**src/rtl/graphic_pkg.sv**
```systemverilog
`default_nettype none
// ============================================================================
//  Module      : graphic_pkg
//  Description : Shared widths, screen geometry, z-buffer FSM state codes and
//                lane slice helpers for the z-buffer write-back block.
//  Revision    : 1.0 - initial release
// ============================================================================
package graphic_pkg;

    // Per-pixel field widths and SRAM word geometry
    localparam int DEPTH_W      = 21;
    localparam int COLOR_W      = 24;
    localparam int LANES        = 16;
    localparam int LANE_W       = 4;

    // Screen geometry (1024 x 1024)
    localparam int SCR_W_LOG2   = 10;
    localparam int SCR_H_LOG2   = 10;
    localparam int ADDR_W       = SCR_H_LOG2 + SCR_W_LOG2 - LANE_W;

    // Full-line widths
    localparam int LINE_DEPTH_W = DEPTH_W * LANES;
    localparam int LINE_COLOR_W = COLOR_W * LANES;

    // Write-back FSM state encoding
    localparam int STATE_W = 3;
    localparam logic [STATE_W-1:0] ST_IDLE  = 3'd0;
    localparam logic [STATE_W-1:0] ST_WB    = 3'd1;
    localparam logic [STATE_W-1:0] ST_RD    = 3'd2;
    localparam logic [STATE_W-1:0] ST_RWAIT = 3'd3;
    localparam logic [STATE_W-1:0] ST_MERGE = 3'd4;
    localparam logic [STATE_W-1:0] ST_FLUSH = 3'd5;
    localparam logic [STATE_W-1:0] ST_DONE  = 3'd6;

    // Depth of one lane out of a packed depth line
    function automatic logic [DEPTH_W-1:0] lane_depth(
        input logic [LINE_DEPTH_W-1:0] line,
        input logic [LANE_W-1:0]       lane
    );
        return line[lane*DEPTH_W +: DEPTH_W];
    endfunction

    // Colour of one lane out of a packed colour line
    function automatic logic [COLOR_W-1:0] lane_color(
        input logic [LINE_COLOR_W-1:0] line,
        input logic [LANE_W-1:0]       lane
    );
        return line[lane*COLOR_W +: COLOR_W];
    endfunction

endpackage
`default_nettype wire

```
**src/rtl/zbuffer_writeback_merge.sv**
```systemverilog
`default_nettype none
// ============================================================================
//  Module      : zbuf_lane_merge
//  Description : Combinational z-test of one fragment against one lane of the
//                line buffer. Strictly nearer depth replaces depth and colour
//                and marks the lane dirty; equal depth keeps the old pixel.
//  Revision    : 1.0 - initial release
// ============================================================================
module zbuf_lane_merge
    import graphic_pkg::*;
(
    input  logic [LINE_DEPTH_W-1:0] i_line_depth,
    input  logic [LINE_COLOR_W-1:0] i_line_color,
    input  logic [LANES-1:0]        i_dirty,
    input  logic [LANE_W-1:0]       i_lane,
    input  logic [DEPTH_W-1:0]      i_depth,
    input  logic [COLOR_W-1:0]      i_color,
    output logic [LINE_DEPTH_W-1:0] o_line_depth,
    output logic [LINE_COLOR_W-1:0] o_line_color,
    output logic [LANES-1:0]        o_dirty,
    output logic                    o_pass
);

    logic w_pass;

    assign w_pass = (i_depth < lane_depth(i_line_depth, i_lane));
    assign o_pass = w_pass;

    // Overwrite only the addressed lane when the fragment is nearer
    always_comb begin
        o_line_depth = i_line_depth;
        o_line_color = i_line_color;
        o_dirty      = i_dirty;
        if (w_pass) begin
            o_line_depth[i_lane*DEPTH_W +: DEPTH_W] = i_depth;
            o_line_color[i_lane*COLOR_W +: COLOR_W] = i_color;
            o_dirty[i_lane]                         = 1'b1;
        end
    end

endmodule
`default_nettype wire

```
**src/rtl/zbuffer_writeback.sv**
```systemverilog
`default_nettype none
// ============================================================================
//  Module      : zbuffer_writeback
//  Description : Z-test and write-back stage. A single write-combining line
//                buffer holds one 16-pixel SRAM word; hits cost one cycle,
//                misses write back dirty lanes then re-read the depth word.
//  Revision    : 1.0 - initial release
// ============================================================================
module zbuffer_writeback
    import graphic_pkg::*;
(
    input  logic                    clk,
    input  logic                    srst,
    input  logic                    frag_valid,
    output logic                    frag_ready,
    input  logic [11:0]             frag_x,
    input  logic [11:0]             frag_y,
    input  logic [DEPTH_W-1:0]      frag_depth,
    input  logic [COLOR_W-1:0]      frag_color,
    input  logic                    flush_req,
    output logic                    flush_done,
    output logic [ADDR_W-1:0]       sram_addr,
    output logic                    sram_rd_en,
    input  logic [LINE_DEPTH_W-1:0] depth_rdata,
    output logic                    sram_we,
    output logic [LANES-1:0]        sram_wmask,
    output logic [LINE_DEPTH_W-1:0] depth_wdata,
    output logic [LINE_COLOR_W-1:0] color_wdata
);

    // FSM and line buffer
    logic [STATE_W-1:0]      r_state;
    logic                    r_valid;
    logic [ADDR_W-1:0]       r_tag;
    logic [LINE_DEPTH_W-1:0] r_line_depth;
    logic [LINE_COLOR_W-1:0] r_line_color;
    logic [LANES-1:0]        r_dirty;
    logic                    r_flush_pend;

    // Fragment parked while a miss is serviced
    logic [ADDR_W-1:0]       r_pend_addr;
    logic [LANE_W-1:0]       r_pend_lane;
    logic [DEPTH_W-1:0]      r_pend_depth;
    logic [COLOR_W-1:0]      r_pend_color;

    logic                    w_in_range;
    logic [ADDR_W-1:0]       w_frag_addr;
    logic                    w_hit;
    logic                    w_flush_now;
    logic                    w_sel_merge;
    logic                    w_write;
    logic                    w_read;
    logic [LANE_W-1:0]       w_m_lane;
    logic [DEPTH_W-1:0]      w_m_depth;
    logic [COLOR_W-1:0]      w_m_color;
    logic [LINE_DEPTH_W-1:0] w_upd_depth;
    logic [LINE_COLOR_W-1:0] w_upd_color;
    logic [LANES-1:0]        w_upd_dirty;
    logic                    w_upd_pass;

    assign w_in_range  = (frag_x[11:SCR_W_LOG2] == '0) && (frag_y[11:SCR_H_LOG2] == '0);
    assign w_frag_addr = {frag_y[SCR_H_LOG2-1:0], frag_x[SCR_W_LOG2-1:LANE_W]};
    assign w_hit       = r_valid && (r_tag == w_frag_addr);
    assign w_flush_now = flush_req || r_flush_pend;

    // A fresh flush request blocks the fragment offered in the same cycle
    assign frag_ready  = !srst && (r_state == ST_IDLE) && !w_flush_now;

    // The merge unit sees the live fragment in IDLE and the parked one in MERGE
    assign w_sel_merge = (r_state == ST_MERGE);
    assign w_m_lane    = w_sel_merge ? r_pend_lane  : frag_x[LANE_W-1:0];
    assign w_m_depth   = w_sel_merge ? r_pend_depth : frag_depth;
    assign w_m_color   = w_sel_merge ? r_pend_color : frag_color;

    zbuf_lane_merge u_merge (
        .i_line_depth (r_line_depth),
        .i_line_color (r_line_color),
        .i_dirty      (r_dirty),
        .i_lane       (w_m_lane),
        .i_depth      (w_m_depth),
        .i_color      (w_m_color),
        .o_line_depth (w_upd_depth),
        .o_line_color (w_upd_color),
        .o_dirty      (w_upd_dirty),
        .o_pass       (w_upd_pass)
    );

    // SRAM strobes decode straight from the state; reset silences them at once
    assign w_write     = !srst && ((r_state == ST_WB) || (r_state == ST_FLUSH));
    assign w_read      = !srst && (r_state == ST_RD);
    assign sram_we     = w_write;
    assign sram_rd_en  = w_read;
    assign flush_done  = !srst && (r_state == ST_DONE);
    assign sram_addr   = w_write ? r_tag : (w_read ? r_pend_addr : '0);
    assign sram_wmask  = w_write ? r_dirty : '0;
    assign depth_wdata = w_write ? r_line_depth : '0;
    assign color_wdata = w_write ? r_line_color : '0;

    // Write-back FSM: hit merge, miss sequence, flush sequence
    always_ff @(posedge clk) begin
        if (srst) begin
            r_state      <= ST_IDLE;
            r_valid      <= 1'b0;
            r_tag        <= '0;
            r_line_depth <= '0;
            r_line_color <= '0;
            r_dirty      <= '0;
            r_flush_pend <= 1'b0;
            r_pend_addr  <= '0;
            r_pend_lane  <= '0;
            r_pend_depth <= '0;
            r_pend_color <= '0;
        end else begin
            if (flush_req) begin
                r_flush_pend <= 1'b1;
            end
            case (r_state)
                ST_IDLE: begin
                    if (w_flush_now) begin
                        r_state <= (|r_dirty) ? ST_FLUSH : ST_DONE;
                    end else if (frag_valid && w_in_range) begin
                        if (w_hit) begin
                            if (w_upd_pass) begin
                                r_line_depth <= w_upd_depth;
                                r_line_color <= w_upd_color;
                                r_dirty      <= w_upd_dirty;
                            end
                        end else begin
                            r_pend_addr  <= w_frag_addr;
                            r_pend_lane  <= frag_x[LANE_W-1:0];
                            r_pend_depth <= frag_depth;
                            r_pend_color <= frag_color;
                            r_state      <= (|r_dirty) ? ST_WB : ST_RD;
                        end
                    end
                end
                ST_WB: begin
                    r_dirty <= '0;
                    r_state <= ST_RD;
                end
                ST_RD: begin
                    r_state <= ST_RWAIT;
                end
                ST_RWAIT: begin
                    r_line_depth <= depth_rdata;
                    r_tag        <= r_pend_addr;
                    r_valid      <= 1'b1;
                    r_dirty      <= '0;
                    r_state      <= ST_MERGE;
                end
                ST_MERGE: begin
                    if (w_upd_pass) begin
                        r_line_depth <= w_upd_depth;
                        r_line_color <= w_upd_color;
                        r_dirty      <= w_upd_dirty;
                    end
                    r_state <= ST_IDLE;
                end
                ST_FLUSH: begin
                    r_dirty <= '0;
                    r_state <= ST_DONE;
                end
                ST_DONE: begin
                    // A request landing on the done cycle starts another flush
                    r_valid      <= 1'b0;
                    r_dirty      <= '0;
                    r_flush_pend <= flush_req;
                    r_state      <= ST_IDLE;
                end
                default: begin
                    r_state <= ST_IDLE;
                end
            endcase
        end
    end

endmodule
`default_nettype wire
```
**config.mk**
```make
export PLATFORM = asap7
export DESIGN_NAME = zbuffer_writeback
export DESIGN_NICKNAME = d
export VERILOG_FILES = /design/src/rtl/graphic_pkg.sv /design/src/rtl/zbuffer_writeback_merge.sv /design/src/rtl/zbuffer_writeback.sv
export SDC_FILE = /design/constraint.sdc
export NUM_CORES = 2
export LEC_CHECK = 0
export BUFFER_PORTS_ARGS = -buffer_cell BUFx2_ASAP7_75t_R
export CORE_UTILIZATION = 47
export CORNER = BC
export CTS_CLUSTER_DIAMETER = 8
export CTS_CLUSTER_SIZE = 12
export DETAILED_ROUTE_END_ITERATION = 8
export PLACE_DENSITY_LB_ADDON = 0.12
export REMOVE_ABC_BUFFERS = 1
export SYNTH_ARGS = -nofsm -noshare
export SYNTH_HDL_FRONTEND = slang
export SYNTH_SLANG_ARGS = --single-unit
```
**constraint.sdc**
```tcl
# times in ps, capacitances in fF
create_clock -name clk -period 502 [get_ports clk]
set_input_delay 75.3 -clock clk [delete_from_list [all_inputs] [get_ports clk]]
set_output_delay 75.3 -clock clk [all_outputs]
set_load 0.5 [all_outputs]
```
==> results.md <==
Worst setup path:
- The critical path class is register to register.
- STA puts the critical path data required time at a little under 600 ps.
- The worst setup path is captured at a register.
- In this design, the stage delay of the slowest critical-path cell is between 50 and 60 ps.
- The top cell family by delay on the critical path is compound AO/OA/AOI/OAI gates.
- The worst setup path is launched from a register.
- The cell repeated most along the worst path is BUFx6f_ASAP7_75t_R.
- For the worst setup path, the data arrival time is ~600 ps.
- The cell type of the slowest stage on the worst timing path is DFFHQNx2_ASAP7_75t_R.
- Traced cell by cell, the critical path runs through INVx2 > OR3x4 > BUFx6f > BUFx6f > OA211x2 > OA21x2 > OA33x2 > AO21x1 > OA31x2 > MAJx2 > OA21x2 > BUFx3 > OA211x2 > BUFx3 > AND3x2 > BUFx6f > OA221x2.
- The largest fanout on the critical path is 21.
- The number of buffers and inverters on the critical path is 6.

Drt:
- After the first detailed-routing iteration, the DRC count stood at between 2,000 and 2,500.
- In the routed layout, each cell is associated on average with a via count of 9.22.
- The count of vias placed by the detailed router is between 70,000 and 80,000.
- The overall routed net length is around 33 mm.
- The number of iterations in the first detailed-routing pass is 6.
- The mean routed wirelength per cell is around 4.2 um.
- The number of antenna-violating nets in the routed design is 0.
- After detailed routing, the number of remaining DRC violations is 0.

STA:
- The final max-slew violation count was 0.
- In the final timing run, aggregate negative setup slack is -95.5 ps.
- Measured against its own limit, the worst slew margin works out to 7.28%.
- The count of final hold-check violations came to 0.
- The share of the clock period used by the worst path after layout is 101%.
- After layout, the worst setup slack is -6.16 ps.
- On the final layout, the worst hold slack is roughly 9.5 ps.
- The final setup violation count is between 40 and 50.
- The actual slew at the worst max-slew pin is 297 ps.
- The clock skew is roughly 12 ps.
- Derived from the worst setup path, the maximum achievable clock frequency is between 1.5 and 2 GHz.
- Subtracting the final worst setup slack from the clock period gives just over 500 ps.

Finish:
- The share of cells above drive strength 1 is between 40 and 50%.
- 0 antenna diodes ended up in the layout.
- The final-stage net count is roughly 7,800.
- Relative to the synthesized area, the layout overhead comes to 17.8%.
- The core occupancy in the finished layout is ~56%.

Logic synthesis:
- The post-synthesis instance area is about 770 sq um.
- After synthesis, flip-flops and latches occupy between 30% and 40% of the total area.
- After synthesis, the share of flip-flops with an asynchronous set or reset is 0%.
- The biggest area contributor in the post-synthesis netlist is DFFHQNx1_ASAP7_75t_R.
- The yosys synthesis warning count is 1.
- The synthesized flop and latch total is just over 800.
- For this run, the leading register cell type out of synthesis is DFFHQNx1_ASAP7_75t_R.
- The count of cell types in the netlist is 48.
- By area the synthesized netlist is led by DFFHQNx1_ASAP7_75t_R, NOR2x1_ASAP7_75t_R, BUFx2_ASAP7_75t_R.
- By instance count, the leading cell after synthesis is NOR2x1_ASAP7_75t_R.
- In this run the mean area of a mapped cell was 0.124 sq um.
- By count the netlist is led by NOR2x1_ASAP7_75t_R, DFFHQNx1_ASAP7_75t_R, BUFx2_ASAP7_75t_R.
- After synthesis, the largest area contributor takes up 31.0% of total cell area.
- The instance count of the mapped netlist is between 6,000 and 7,000.

Status:
- The final reports fail on setup timing.
- The run finished, with violations left.

Placed design:
- At the placement stage, the worst setup path has a slack of -21.3 ps.
- Detailed placement ended at an HPWL of ~25 mm.
- The port buffer count is roughly 1,200.
- The placer's final routability congestion estimate is about 0.66.

Power:
- The power density of the placed cells is 12,900 nW/um^2.
- The static power due to leakage is between 600 and 700 nW.
- The design draws approximately 12 mW.
- The worst-case IR drop observed on VDD is between 0.004 and 0.005 V.

Global route:
- The via count of the first global-routing pass is between 50,000 and 60,000.
- Global routing finished with a remaining overflow of 0.
- The global routing usage summed across all routing layers is between 20% and 30%.
- The maximum number of pins on one net before global-route repair is 87.
- The first global-routing pass estimated around 43 mm of wire.

CTS:
- After clock tree synthesis, the clock-pin slew on the worst setup and hold paths is 11 ps.
- The clock net in this run drives a total of slightly above 800 sinks.
- The number of clock buffers inserted by TritonCTS is 85.
- Counting along the longest clock path gives a buffer depth of 3.
- The insertion delay to the later sink of the worst-skew pair is 89 ps.
- The clock tree from TritonCTS is built.
- The tree is rooted in a BUFx8_ASAP7_75t_R.
- CTS built an H-tree with a depth of 3.

Run:
- The number of max-cap violations is 0.

Die:
- The row count is around 150.
- The standard cell core area is roughly 1600 sq um.
- In this run the horizontal extent of the chip is roughly 43 um.
- The die covers 1810 sq um.
- For this configuration, the core starts out at a cell density of around 47%.
- The die is about 43 um tall.
- In this run the count of I/O pins placed on the die edge is roughly 1,200.

Worst hold path:
- The worst hold path belongs to the class primary input to register.
==> report_power, final <==
part | internal, mW | leakage (nW) | switching (mW)
clock network | 1.60 | 29.9 | 1.14
logic | 2.24 | 456 | 3.28
registers | 3.03 | 136 | 0.420
total | 6.86 | 622 | 4.84
==> worst register-to-register path: stages, from the launching register on <==
cell,delay [ps]
DFFHQNx2_ASAP7_75t_R,54
INVx2_ASAP7_75t_R,18
OR3x4_ASAP7_75t_R,45
BUFx6f_ASAP7_75t_R,27
BUFx6f_ASAP7_75t_R,19
OA211x2_ASAP7_75t_R,33
OA21x2_ASAP7_75t_R,17
OA33x2_ASAP7_75t_R,33
AO21x1_ASAP7_75t_R,19
OA31x2_ASAP7_75t_R,19
MAJx2_ASAP7_75t_R,21
OA21x2_ASAP7_75t_R,20
BUFx3_ASAP7_75t_R,19
OA211x2_ASAP7_75t_R,27
BUFx3_ASAP7_75t_R,16
AND3x2_ASAP7_75t_R,21
BUFx6f_ASAP7_75t_R,21
OA221x2_ASAP7_75t_R,76
==> flip-flops by register name (all words and copies together), names as in the netlist <==
register / cells
r_pend_color: 24
r_pend_depth: 21
r_state: 3
r_flush_pend: 1
r_dirty: 16
r_valid: 1
r_line_color: 384
r_pend_lane: 4
r_line_depth: 336
r_tag: 16
r_pend_addr: 16
==> layout by cell type (no fill, tap or decap), types with 13 or more instances in the layout <==
cell type,n
OR4x1_ASAP7_75t_R,18
OA21x2_ASAP7_75t_R,359
BUFx2_ASAP7_75t_R,1183
BUFx16f_ASAP7_75t_R,76
OA211x2_ASAP7_75t_R,294
OAI21x1_ASAP7_75t_R,19
OR3x1_ASAP7_75t_R,135
AOI21x1_ASAP7_75t_R,147
NOR2x1_ASAP7_75t_R,887
OA221x2_ASAP7_75t_R,21
DFFHQNx1_ASAP7_75t_R,819
AND2x2_ASAP7_75t_R,481
AO21x1_ASAP7_75t_R,451
AO22x1_ASAP7_75t_R,51
OA22x2_ASAP7_75t_R,16
BUFx4f_ASAP7_75t_R,16
AND3x1_ASAP7_75t_R,302
OAI22x1_ASAP7_75t_R,26
NOR3x1_ASAP7_75t_R,16
NAND2x1_ASAP7_75t_R,295
XNOR2x2_ASAP7_75t_R,21
NAND2x2_ASAP7_75t_R,13
AOI22x1_ASAP7_75t_R,152
AO221x1_ASAP7_75t_R,89
OR2x2_ASAP7_75t_R,114
AND4x1_ASAP7_75t_R,65
AOI211x1_ASAP7_75t_R,158
OA31x2_ASAP7_75t_R,15
OA33x2_ASAP7_75t_R,18
INVx1_ASAP7_75t_R,290
BUFx6f_ASAP7_75t_R,169
AO32x1_ASAP7_75t_R,74
AND5x1_ASAP7_75t_R,28
BUFx3_ASAP7_75t_R,330
AOI221x1_ASAP7_75t_R,104
==> kinds of logic (layout without fill, tap and decap cells) <==
logic type               count (synthesis)  count (layout)  share of synthesized area [%]
AND/OR/NAND/NOR                       2393            2398                           27.8
AO/OA/AOI/OAI                         2012            2014                           32.2
buffers and inverters                  985            2112                           8.45
flip-flops                             822             822                           31.0
XOR/XNOR                                21              21                          0.436
adder cells (fa/ha/maj)                  3               3                         0.0510
==> per-stage QoR <==
stage	instance area, sq um	instances
6_report	909	7743
5_1_grt	909	7743
4_1_cts	902	7689
3_5_place_dp	868	7557
3_3_place_gp	868	7557
2_1_floorplan	720	5548
==> routing by layer <==
metal / routed length, um / up-vias / track usage (%)
M1: - / 24100 / -
M2: 10900 / 38800 / 44.4
M3: 15200 / 7219 / 40.0
M4: 4990 / 1174 / 8.87
M5: 1670 / 32 / 6.33
M6: 23 / 2 / 0.0409
M7: 10 / - / 0
==> cell type report <==
class,instances,area (sq um)
fill,8989,720
multi-input combinational,4436,470
sequential,822,240
timing repair buffer,1705,145
clock buffer,94,27.6
inverter,297,13.2
tap,373,10.9
clock inverter,16,3.83
==> final timing paths <==
kind | startpoint | end | slack, ps | depth (start not counted)
worst min-delay path | depth_rdata[2] | r_line_depth[2] | 10 | 3
worst max-delay path | r_state[0] | r_line_depth[60] | -6 | 17
worst min register to register | r_line_depth[293] | r_line_depth[293] | 41 | 1
worst max register to register | r_state[0] | r_line_depth[60] | -6 | 17
==> timing repair <==
item | CTS | global route
gates resized for setup | 11 | 62
gates cloned | 0 | 17
pin swaps | 3 | 33
hold buffers | 15 | 0
setup endpoints to repair | 76 | 444
setup buffers | 7 | 39
hold endpoints to repair | 17 | 0
No activity file was read; power rests on OpenSTA's default activity.
